===== src/rtl/byte_fifo_stage.sv =====
// byte_fifo_stage
//   Show-ahead byte FIFO sitting directly upstream of the 8-bit register stage.
//   Producer bursts are absorbed here so the register stage sees a steady,
//   back-pressurable stream. The oldest stored byte is always presented on dout.
//
// Ports
//   clk        single clock, all state updates on the rising edge
//   rst_n      asynchronous active-low reset
//   flush      synchronous clear of all entries, overrides push and pop
//   in_valid   producer has a byte on din
//   din        producer data
//   in_ready   FIFO can accept a byte this cycle
//   out_valid  dout holds a valid byte
//   dout       oldest stored byte, zero while empty
//   out_ready  consumer takes dout this cycle
//   count      number of stored entries, 0..DEPTH
//
// Handshake: a transfer happens on a rising edge where valid and ready are both
// high. in_ready and out_valid depend on stored state only, never on in_valid
// or out_ready, so there is no combinational path from input to output. The
// producer may change din/in_valid freely while in_ready is low; dout and
// out_valid hold steady until popped or flushed.

module byte_fifo_stage #(
    parameter int WIDTH = 8,
    parameter int DEPTH = 4,
    parameter int CNT_W = $clog2(DEPTH + 1)
) (
    input  logic             clk,
    input  logic             rst_n,
    input  logic             flush,
    input  logic             in_valid,
    input  logic [WIDTH-1:0] din,
    output logic             in_ready,
    output logic             out_valid,
    output logic [WIDTH-1:0] dout,
    input  logic             out_ready,
    output logic [CNT_W-1:0] count
);

    localparam int PTR_W = $clog2(DEPTH);
    localparam logic [CNT_W-1:0] FULL_CNT = CNT_W'(DEPTH);

    logic [WIDTH-1:0] mem [DEPTH];
    logic [PTR_W-1:0] wr_ptr;
    logic [PTR_W-1:0] rd_ptr;
    logic             push;
    logic             pop;

    assign in_ready  = (count != FULL_CNT);
    assign out_valid = (count != '0);
    assign push      = in_valid & in_ready;
    assign pop       = out_valid & out_ready;

    // Forced to zero while empty so the register stage never samples stale memory.
    assign dout = out_valid ? mem[rd_ptr] : '0;

    // Storage is not reset; count gates every read of it.
    always_ff @(posedge clk) begin
        if (push && !flush) begin
            mem[wr_ptr] <= din;
        end
    end

    // DEPTH is a power of two, so the pointers wrap naturally.
    always_ff @(posedge clk or negedge rst_n) begin
        if (!rst_n) begin
            wr_ptr <= '0;
            rd_ptr <= '0;
            count  <= '0;
        end else if (flush) begin
            wr_ptr <= '0;
            rd_ptr <= '0;
            count  <= '0;
        end else begin
            if (push) begin
                wr_ptr <= wr_ptr + 1'b1;
            end
            if (pop) begin
                rd_ptr <= rd_ptr + 1'b1;
            end
            if (push && !pop) begin
                count <= count + 1'b1;
            end else if (pop && !push) begin
                count <= count - 1'b1;
            end
        end
    end

endmodule


===== config.mk =====
export PLATFORM = ihp-sg13g2
export DESIGN_NAME = byte_fifo_stage
export DESIGN_NICKNAME = d
export VERILOG_FILES = /design/src/rtl/byte_fifo_stage.sv
export SDC_FILE = /design/constraint.sdc
export NUM_CORES = 1
export LEC_CHECK = 0
export BUFFER_PORTS_ARGS = -buffer_cell sg13g2_buf_2
export CORE_MARGIN = 24
export CORE_UTILIZATION = 57
export DETAILED_ROUTE_END_ITERATION = 7
export GPL_TIMING_DRIVEN = 0
export PLACE_DENSITY = 0.84
export SETUP_SLACK_MARGIN = 0.05
export SYNTH_ARGS = -nofsm -noshare
export SYNTH_HDL_FRONTEND = slang
export SYNTH_SLANG_ARGS = --single-unit

===== constraint.sdc =====
create_clock -name clk -period 1 [get_ports clk]
set_input_delay 0.05 -clock clk [delete_from_list [all_inputs] [get_ports clk]]
set_output_delay 0.05 -clock clk [all_outputs]
set_load 0.01 [all_outputs]

# [Yosys cells after proc, flatten, opt, wreduce, memory -nomap -nowiden]
# Memory sizes are Yosys's and may differ from the RTL's.
# Index checks and enable logic that the tools add are counted.
[totals] reg_bits=7 input_bits=13 elab_cells=31 out_inout_bits=13 ram_bits=32 memories=1
[mem_list] memory="mem" words=4 word_bits=8 rd=1 rd_clocked_by_memory_dff=0 wr=1 line="44" rtl="logic [WIDTH-1:0] mem [DEPTH];"
[op_classes] n_eq_ne=1 bitwise=2 n_reduce_logical=10 add_sub_neg=4 n_mux=10
[ops] operator="3-bit two-way mux" n=3
[ops] operator="2-bit two-way mux" n=4
[ops] operator="8-bit two-way mux" n=1
[ops] operator="3-bit nonzero test" n=2
[ops] operator="2-bit by 1-bit adder with 2-bit output, second input constant" n=2
[ops] operator="2-bit nonzero test" n=2
[ops] operator="3-bit by 1-bit adder with 3-bit output, second input constant" n=1
[ops] operator="1-bit logical AND" n=3
[ops] operator="1-bit logical NOT" n=3
[ops] operator="3-bit inequality test, second input constant" n=1
[ops] operator="3-bit by 1-bit subtractor with 3-bit output, second input constant" n=1
[ops] operator="1-bit bitwise AND" n=2
[ops] operator="1-bit two-way mux" n=2

# [Logic depth before layout (Yosys ltp)]
# Gate-level depths: netlist of run 1.
[logic_depth] ltp_word=7 depth_mapped=6

# [Worst setup path before layout of run 1]
# OpenSTA, ideal clock, no wires.
[synth_timing] path_type="reg-to-reg" from="register count[0]" to="memory mem[3][0]" t_arrival_ns=0.867 stages_incl_launch_ff=7 path_buffers=2 slack_ns=0.016 t_required_ns=0.882 setup_time_ns=0.118 cell_sequence="dfrbpq_1 -> buf_16 -> nor2_2 -> a21oi_2 -> nand4_1 -> buf_4 -> mux2_1"
[synth_via] elab_chain_len=5
[synth_lines] item="start, declared" line="38" rtl="output logic [CNT_W-1:0] count"
[synth_lines] item="start signal, assigned" line="83" rtl="count <= count + 1'b1;"
[synth_lines] item="start signal, assigned" line="85" rtl="count <= count - 1'b1;"
[synth_lines] item="3-bit inequality test" line="50" rtl="assign in_ready = (count != FULL_CNT);"
[synth_lines] item="1-bit bitwise AND" line="52" rtl="assign push = in_valid & in_ready;"
[synth_lines] item="1-bit logical AND" line="60" rtl="if (push && !flush) begin"
[synth_lines] item="1-bit two-way mux" line="60"
[synth_lines] item="1-bit two-way mux (not written as such)" line="61" rtl="mem[wr_ptr] <= din;"
[synth_lines] item="end, declared" line="44"
# Every way passes these cells.

# [Final worst setup path of run 1]
[layout_timing] from="register count[1]" to="memory mem[0][4]"
# Same word-level chain as after synthesis.

==> results of run 1 <==
layout make-up:
type                            instances  share of cell area (%)
Clock inverter                          1                   0.123
Clock buffer                           15                    3.93
Multi-Input combinational cell         88                    31.2
Tie cell                               32                    5.24
Timing Repair Buffer                   45                    12.9
Sequential cell                        39                    43.2
Buffer                                  9                    2.86
Inverter                                3                   0.491
Yosys cell counts:
library cell	count	share of area (%)
inv_1	2	0.32
nand4_1	1	0.32
nor2b_1	1	0.26
buf_4	4	1.7
dfrbpq_1	39	55
xor2_1	2	0.84
or3_2	2	0.84
inv_4	1	0.32
a221oi_1	1	0.42
nand3b_1	2	0.74
and4_1	1	0.42
nor2_2	1	0.32
nor2_1	7	1.5
a21oi_1	3	0.79
buf_1	3	0.63
nand2_1	5	1.1
nor3_1	1	0.26
and2_1	9	2.4
xnor2_1	1	0.42
mux2_1	33	17
buf_2	2	0.53
and3_1	1	0.37
tiehi	1	0.21
a21oi_2	1	0.42
o21ai_1	2	0.53
mux4_1	8	8.8
buf_16	1	1.3
nand3_1	4	1.1
nor4_1	2	0.63
worst max-delay path by stage:
| stage | to | slack [ns] |
|---|---|---|
| final | mem[0][4]$_DFFE_PP_ | -0.1 |
| after CTS | dout[0] | -0.09 |
| after global routing | mem[0][3]$_DFFE_PP_ | -0.16 |
| after detailed placement | mem[1][5]$_DFFE_PP_ | -0.39 |
| after floorplan | mem[3][0]$_DFFE_PP_ | 0.06 |
| after global placement | mem[3][1]$_DFFE_PP_ | 0.01 |
layout by cell type, fill, tap and decap left out:
cell           instances
a21oi_1                3
a21oi_2                1
a221oi_1               1
and2_1                 9
and3_1                 1
and4_1                 1
buf_1                 17
buf_16                 3
buf_2                 28
buf_4                 14
buf_8                  6
dfrbpq_1              36
dfrbpq_2               3
dlygate4sd3_1          1
inv_1                  3
inv_4                  1
mux2_1                33
mux4_1                 8
nand2_1                4
nand2_2                1
nand3_1                4
nand3b_1               2
nand4_1                1
nor2_1                 7
nor2_2                 1
nor2b_1                1
nor3_1                 1
nor4_1                 1
nor4_2                 1
o21ai_1                2
or3_2                  2
tiehi                 32
xnor2_1                1
xor2_1                 2
kinds of logic (layout without fill, tap and decap cells):
group           count (synthesis)  count (layout)  synth area share, %
simple gates                   37              37                 10.1
buf+inv                        13              73                 4.78
compound gates                  7               7                 2.15
flops                          39              39                 55.3
other cells                     1              32                0.210
mux                            41              41                 26.2
xor+xnor                        3               3                 1.26
per-stage QoR:
| stage | cell area (sq um) | power [mW] |
|---|---|---|
| global route | 4430 | 4.27 |
| floorplan | 3680 | 3.11 |
| finish | 4430 | 4.10 |
| global placement | 3890 | 3.23 |
| detailed placement | 3950 | 3.28 |
| CTS | 4390 | 4.11 |
timing repair:
action                                  in CTS  in global routing
setup buffers                               11                  3
endpoints found under the setup margin      45                 46
gates resized for setup                     27                  7
endpoints found under the hold margin        1                  0
pin swaps                                    4                  1
hold buffers                                 1                  0
worst max-delay path, delay by kind of cell (launching register included):
kind / cells / cell delay (ns)
flip-flops: 1 / 0.21
AO/OA/AOI/OAI: 1 / 0.09
buffers and inverters: 4 / 0.39
AND/OR/NAND/NOR: 2 / 0.12
multiplexers: 1 / 0.18
metal layers:
| metal | wire (um) | track usage [%] |
|---|---|---|
| Metal5 | 0 | 0 |
| Metal4 | 206 | 0 |
| Metal3 | 2680 | 8.72 |
| Metal2 | 3680 | 16.0 |
state kept, by name, indices dropped and copies added (netlist names):
signal,flops
count,3
wr_ptr,2
rd_ptr,2
mem,32
power breakdown:
part / switching [mW] / total [mW] / internal [mW]
combinational: 0.207 / 0.607 / 0.400
clock: 0.366 / 0.766 / 0.400
sequential: 0.138 / 2.73 / 2.59
==> results.txt, run 1 <==
Power per Cell Area: 925 mW/mm^2
Mapped Avg Cell Area: 24.5 sq um
leakage: 113 nW
IO buf count: 23
Tcrit/Tclk final: 110%
FF+latch count, synth: 39
Hold Path Cell Cnt: 2
Fin Hold WS: 0.0298 ns
Setup violations, final: 42
final setup TNS: -2.72 ns
proportion of layout cells with a drive suffix above 1: 26.3%
antenna-violating nets left: 0
data arrival time of the critical path: 1.21 ns
DRT Pass-1 Iters: 5
Longest Clk Path Bufs: 2
total track usage: 5.95%
DRC: 0
Slew @ Worst Pin: 0.192 ns
num ports: 26
via count of the first global-routing pass: 1428
max-slew violations: 0
worst clock skew: 0.00637 ns
Slowest Stage Delay on Critical Path: 0.21 ns
full die area: 0.0158 sq mm
most used cell, CP: buf_8
Inserted Diodes: 0
sequential fraction of the synthesis area: 55.3%
nets@finish: 240
Critical Path RT: 1.11 ns
core area: 0.00558 sq mm
flop2flop setup slack: -0.1 ns
tap cells: 0
P&R area growth vs syn: 28.4%
global route total overflow: 0
Post-DP HPWL: 4.32 mm
Hold Path Class: input port to flip-flop
CTS tree: built
Final Core Density: 79.4%
initial core utilization: 61.8%
clk slew on worst S/H paths: 0.05 ns
pin count of the biggest net entering global routing: 9
clock sink count: 39
CP Class: flip-flop to flip-flop
Syn Inst Count: 141
fmax: 913 MHz
Die Ht: 126 um
first-pass GRT wire length: 10.1 mm
routed vias: 1354
failing checks: negative setup slack
wire length per cell: 28.3 um
Hold Path Origin: din[1]
worst reg-to-reg path cell count: 8
Starting DRT DRC Count: 83
routability cong.: 0.499
final worst-path setup slack: -0.0955 ns
drt via density: 5.84
hold endpoint: mem[1][1]$_DFFE_PP_
crit end category: flip-flop
final wirelength: 6.56 mm
sequential cell area: 0.00192 sq mm
max_slew headroom: 92.3%
initial antenna violation count: 0
multi-input gate area in the final layout: 0.00138 sq mm
CTS root buf: buf_4
crit start category: flip-flop
H-tree depth: 3
Cell Rows: 19
crit path launch: count[1]$_DFFE_PN0P_
Post-Layout Cell Count: 232
Cell Area, Synth: 0.00345 sq mm
fill count: 192
RR Endpoint: mem[0][4]$_DFFE_PP_
Hold Vio Cnt, Final: 0
crit path cell chain: buf_8, buf_8, nor2_2, a21oi_2, buf_1, nand3b_1, buf_4, mux2_1
worst skew pair latency: 0.23 ns
status: complete, but fails checks
min Tclk post-route: 1.10 ns
synth warn: 1
worst r2r src: count[1]$_DFFE_PN0P_
max-fanout violation count: 0
max-cap violation count: 0
VDD IR max: 6350 uV
post-placement setup slack: -0.385 ns
CTS Buf Count: 9
RSZ-0062 raised after global routing: true
placed insts: 204
Synth cell types: 29
die width: 126 um
worst-path maximum fanout: 8
CP max-delay cell: dfrbpq_2
Power figures use the tool's default switching activity.
==> inputs of run 2 (changes only) <==
CORE_MARGIN = 35   (was 24)
GPL_TIMING_DRIVEN = default   (was 0)
==> run 2 against run 1 <==
  * The flow still finishes with violations (negative setup slack)
  * Register-to-register slack worse by 0.02 ns
  * Utilization down 0.97 points
  * Fmax down 2.0%
  * Total power up 0.22%
  * Largest cell class unchanged
  * Largest power group unchanged
==> results.txt, run 2 (synthesis gave the netlist of run 1 again) <==
Power per Cell Area: 938 mW/mm^2
max-slew violations: 0
H-tree depth: 3
wire length per cell: 29.9 um
max-cap violation count: 0
Inserted Diodes: 0
Hold Vio Cnt, Final: 0
antenna-violating nets left: 0
max reg flops: 32
initial core utilization: 61.8%
proportion of layout cells with a drive suffix above 1: 27.0%
clock sink count: 39
fill count: 212
max-fanout violation count: 0
worst-path maximum fanout: 4
initial antenna violation count: 0
crit path cell chain: nor2_2, a21oi_2, buf_1, buf_2, nand4_1, buf_2, mux2_1
VDD IR max: 7470 uV
CP Class: flip-flop to flip-flop
Setup violations, final: 36
Die Ht: 148 um
drt via density: 5.81
Post-DP HPWL: 4.73 mm
DRT Pass-1 Iters: 4
commonest cells after routing, fill and taps aside: 36 x dfrbpq_1, 35 x buf_2, 33 x mux2_1, 32 x tiehi, 23 x buf_1
crit start category: flip-flop
IO buf count: 25
CP max-delay cell: dfrbpq_2
commonest non-fill, non-tap cell in the layout: dfrbpq_1
fmax: 895 MHz
Longest Clk Path Bufs: 2
CTS tree: built
post-placement setup slack: -0.164 ns
clk slew on worst S/H paths: 0.05 ns
num ports: 26
Critical Path RT: 1.10 ns
Hold Path Class: input port to flip-flop
nets@finish: 249
status: complete, but fails checks
failing checks: negative setup slack
RSZ-0062 raised after global routing: true
via count of the first global-routing pass: 1473
final wirelength: 7.20 mm
CTS Buf Count: 9
Slowest Stage Delay on Critical Path: 0.21 ns
worst clock skew: 0.0152 ns
Slew @ Worst Pin: 0.192 ns
core area: 0.00558 sq mm
Tcrit/Tclk final: 112%
max_slew headroom: 92.3%
routed vias: 1401
min Tclk post-route: 1.12 ns
global route total overflow: 0
crit end category: flip-flop
Power, Total: 4.11 mW
Top reg by flops: mem
Cell Rows: 19
P&R area growth vs syn: 26.9%
leakage: 110 nW
CTS root buf: buf_4
flop2flop setup slack: -0.12 ns
tap cells: 0
biggest regs: mem x32, count x3
CP bufs+invs: 3
data arrival time of the critical path: 1.22 ns
most used cell, CP: buf_2
pin count of the biggest net entering global routing: 9
Starting DRT DRC Count: 90
final worst-path setup slack: -0.118 ns
worst skew pair latency: 0.23 ns
total track usage: 4.41%
CP top delay family: buffers and inverters
first-pass GRT wire length: 10.4 mm
DRC: 0
routability cong.: 0.479
full die area: 0.0219 sq mm
die width: 148 um
## run 2: cell count changes in the layout (fill, tap and decap cells not counted), sizes merged
cell,previous run,this run
dlygate4sd3,1,0
buf,68,78
## run 2: routing by layer
layer | track usage, % | routed length (um) | vias to the layer above
Metal5 | 0 | 0 | -
Metal4 | 0.466 | 525 | 2
Metal3 | 6.47 | 2750 | 60
Metal2 | 11.2 | 3920 | 634
Metal1 | - | - | 705
## run 2: report_power, final
part	internal (mW)	switching [mW]
sequential	2.59	0.141
clock	0.401	0.381
combinational	0.385	0.213
## run 2: stage by stage
step	util [%]	setup TNS [ns]	area [sq um]	hold slack [ns]	instances
after floorplan	-	0	3680	0.147	172
after global placement	70.1	-1.24	3920	0.265	207
after detailed placement	70.1	-2.60	3920	0.269	207
after CTS	77.3	-0.471	4310	0.0290	237
after global routing	78.4	-3.72	4380	0.0195	241
final	78.4	-1.71	4380	0.0388	241
## run 2: cell type report
type                       count  area [sq um]  area share, %
clock inverter                 1          5.44          0.124
tie                           32           232           5.30
multi-input combinational     88          1380           31.6
sequential                    39          1920           43.7
timing repair buffer          63           646           14.7
clock buffer                  15           174           3.98
inverter                       3          21.8          0.497
## run 2: what timing repair did
action                                  CTS  global route
hold buffers                              0             0
resized for setup                        15            10
setup buffers                            14             8
endpoints found under the setup margin   42            39
gates cloned                              0             0
pin swaps                                 3             2
## run 2: worst paths after layout
kind                                           start                    to  depth (start not counted)
worst max-delay path            count[1]$_DFFE_PN0P_   mem[3][3]$_DFFE_PP_                          7
worst min-delay path                          din[0]   mem[1][0]$_DFFE_PP_                          2
worst max register to register  count[1]$_DFFE_PN0P_   mem[3][3]$_DFFE_PP_                          7
worst min register to register   mem[2][7]$_DFFE_PP_   mem[2][7]$_DFFE_PP_                          1
max in group asynchronous                      rst_n  count[0]$_DFFE_PN0P_                          1
min in group asynchronous                      rst_n  count[2]$_DFFE_PN0P_                          1
==> inputs of run 3 (changes only) <==
ABC_AREA = 1   (was default)
==> run 3 against run 2 <==
  * The flow still finishes with violations (negative setup slack)
  * Sequential cell count stayed put
  * Wire length grew 13%
  * First-iteration DRC count rose by 88%
  * Via count up 34%
  * Clock-buffer cell count is the same
==> results.txt, run 3 <==
Setup violations, final: 6
crit end category: output port
initial antenna violation count: 0
status: complete, but fails checks
failing checks: negative setup slack
max-cap violation count: 0
Synth Flop Type: dfrbpq_1
core area: 0.00595 sq mm
Comb power frac: 31.7%
tap cells: 0
biggest regs: mem x32, count x3
Die Ht: 149 um
Hold Vio Cnt, Final: 0
commonest non-fill, non-tap cell in the layout: o21ai_1
full die area: 0.0223 sq mm
crit start category: flip-flop
DRC: 0
FF+latch count, synth: 39
switch share: 28.4%
proportion of layout cells with a drive suffix above 1: 30.1%
via count of the first global-routing pass: 1829
part of the power in registers: 54.9%
CP Class: flip-flop to output port
final wirelength: 8.16 mm
min Tclk post-route: 1.01 ns
placed insts: 297
synth warn: 1
max-fanout violation count: 0
fill count: 224
commonest cells after routing, fill and taps aside: 43 x o21ai_1, 34 x dfrbpq_1, 33 x buf_2, 32 x tiehi
routed vias: 1881
CTS tree: built
DRT Pass-1 Iters: 4
clk slew on worst S/H paths: 0.05 ns
CP top delay family: compound AO/OA/AOI/OAI gates
worst skew pair latency: 0.23 ns
synth cell count leaders: 43 x o21ai_1, 42 x nand2_1, 39 x dfrbpq_1, 26 x inv_1, 18 x a21oi_1
Power per Cell Area: 1250 mW/mm^2
CP max-delay cell: dfrbpq_2
num ports: 26
data arrival time of the critical path: 0.96 ns
worst clock skew: 0.00939 ns
final worst-path setup slack: -0.0132 ns
CTS Buf Count: 9
Post-Layout Cell Count: 336
initial core utilization: 60.1%
most frequent cell after synthesis: o21ai_1
area leader, netlist: dfrbpq_1
global route total overflow: 0
nets@finish: 344
Tcrit/Tclk final: 101%
Longest Clk Path Bufs: 2
Syn Inst Count: 232
CP bufs+invs: 3
wire length per cell: 24.3 um
Cell Rows: 20
RSZ-0062 raised after global routing: true
post-synth top area share: 53.5%
Top reg by flops: mem
Mapped Avg Cell Area: 15.4 sq um
die width: 149 um
P&R area growth vs syn: 32.7%
worst-path maximum fanout: 6
final setup TNS: -0.0271 ns
sequential fraction of the synthesis area: 53.5%
Synth cell types: 20
total track usage: 4.77%
clock sink count: 39
drt via density: 5.60
Hold Path Origin: din[2]
Cell Area, Synth: 0.00357 sq mm
max reg flops: 32
main area contributors after synthesis: dfrbpq_1 53%, o21ai_1 11%, nand2_1 8.5%
max-slew violations: 0
routability cong.: 0.509
first-pass GRT wire length: 11.8 mm
Inserted Diodes: 0
pin count of the biggest net entering global routing: 9
Post-DP HPWL: 5.29 mm
CTS root buf: buf_4
Starting DRT DRC Count: 169
crit path cell chain: inv_4, buf_1, a21oi_2, o21ai_1, a21oi_2, buf_2
IO buf count: 25
clock share of power: 13.4%
Slowest Stage Delay on Critical Path: 0.21 ns
Int Pwr: 4.26 mW
crit path launch: rd_ptr[0]$_DFFE_PN0P_
most used cell, CP: a21oi_2
fmax: 987 MHz
Hold Path Class: input port to flip-flop
Critical Path RT: 0.95 ns
Power, Total: 5.94 mW
Fin Hold WS: 0.0543 ns
Slew @ Worst Pin: 0.192 ns
leakage: 114 nW
worst r2r src: count[1]$_DFFE_PN0P_
antenna-violating nets left: 0
max_slew headroom: 92.3%
switching power: 1.69 mW
H-tree depth: 3
VDD IR max: 10900 uV
[run 3: changes by cell type after synthesis, moves of 5 or more]
cell,previous run,this run
nand2_2,0,5
inv_1,2,26
o21ai_1,2,43
and2_1,9,0
nand3_1,4,17
mux2_1,33,0
mux4_1,8,0
a21oi_1,3,18
nand2_1,5,42
nand2b_1,0,16
[run 3: final cells by class]
class	instances	area [sq um]	area share, %
clock inverter	1	5.44	0.115
clock buffer	15	174	3.67
tie	32	232	4.90
inverter	28	180	3.79
multi-input combinational	152	1430	30.1
timing repair buffer	69	804	16.9
sequential	39	1920	40.5
[run 3: cell families (layout without fill, tap and decap cells)]
logic type / count (synthesis) / after routing / synth area share (%)
buf+inv: 40 / 113 / 9.59
simple gates: 90 / 90 / 20.9
flops: 39 / 39 / 53.5
xor+xnor: 1 / 1 / 0.406
compound gates: 61 / 61 / 15.5
other cells: 1 / 32 / 0.203
[run 3: power groups by stage]
stage	Sequential (mW)	Clock (mW)	Combinational (mW)
after floorplan	3.16	0	0.981
after global placement	3.21	0	1.42
after detailed placement	3.23	0	1.46
after CTS	3.21	0.796	1.72
after global routing	3.29	0.850	2.10
final	3.26	0.796	1.88
[run 3: worst reg2reg max path: stages, from the launching register on]
cell and delay (ns):
dfrbpq_2 0.19, nor2_2 0.12, nand2_2 0.07, nand3_1 0.06, buf_1 0.10, nand2_2 0.06, nand2_2 0.07, buf_1 0.09
nand3_1 0.08, o21ai_1 0.05
[run 3: through the flow]
| stage | setup slack [ns] | instance area (sq um) | util, % |
|---|---|---|---|
| 6_report | -0.0132 | 4740 | 79.7 |
| 5_1_grt | -0.0996 | 4740 | 79.7 |
| 4_1_cts | 0.00507 | 4520 | 75.9 |
| 3_5_place_dp | -0.0668 | 4010 | 67.3 |
| 3_3_place_gp | -0.00580 | 4010 | 67.3 |
| 2_1_floorplan | 0.0695 | 3800 | - |
[run 3: path summary, 6_finish.rpt]
path                                         end  slack, ns  cells after the start
min in group asynchronous  wr_ptr[1]$_DFFE_PN0P_       0.06                      1
max reg2reg                 count[0]$_DFFE_PN0P_          0                      9
max in group asynchronous   count[2]$_DFFE_PN0P_       0.91                      1
max                                      dout[4]      -0.01                      6
min reg2reg                  mem[2][2]$_DFFE_PP_       0.29                      2
min                          mem[0][2]$_DFFE_PP_       0.05                      3
[run 3: metal layers]
layer | wire (um) | up-vias | GRT usage, %
Metal5 | 0 | - | 0
Metal4 | 405 | 0 | 0
Metal1 | - | 957 | -
Metal2 | 4420 | 854 | 12.7
Metal3 | 3340 | 70 | 7.01
[run 3: timing repair]
item / in CTS / in global routing
resized for setup: 37 / 35
pin swaps: 18 / 8
gates cloned: 0 / 0
hold endpoints to repair: 2 / 0
hold buffers: 1 / 0
endpoints found under the setup margin: 42 / 47
setup buffers: 19 / 4
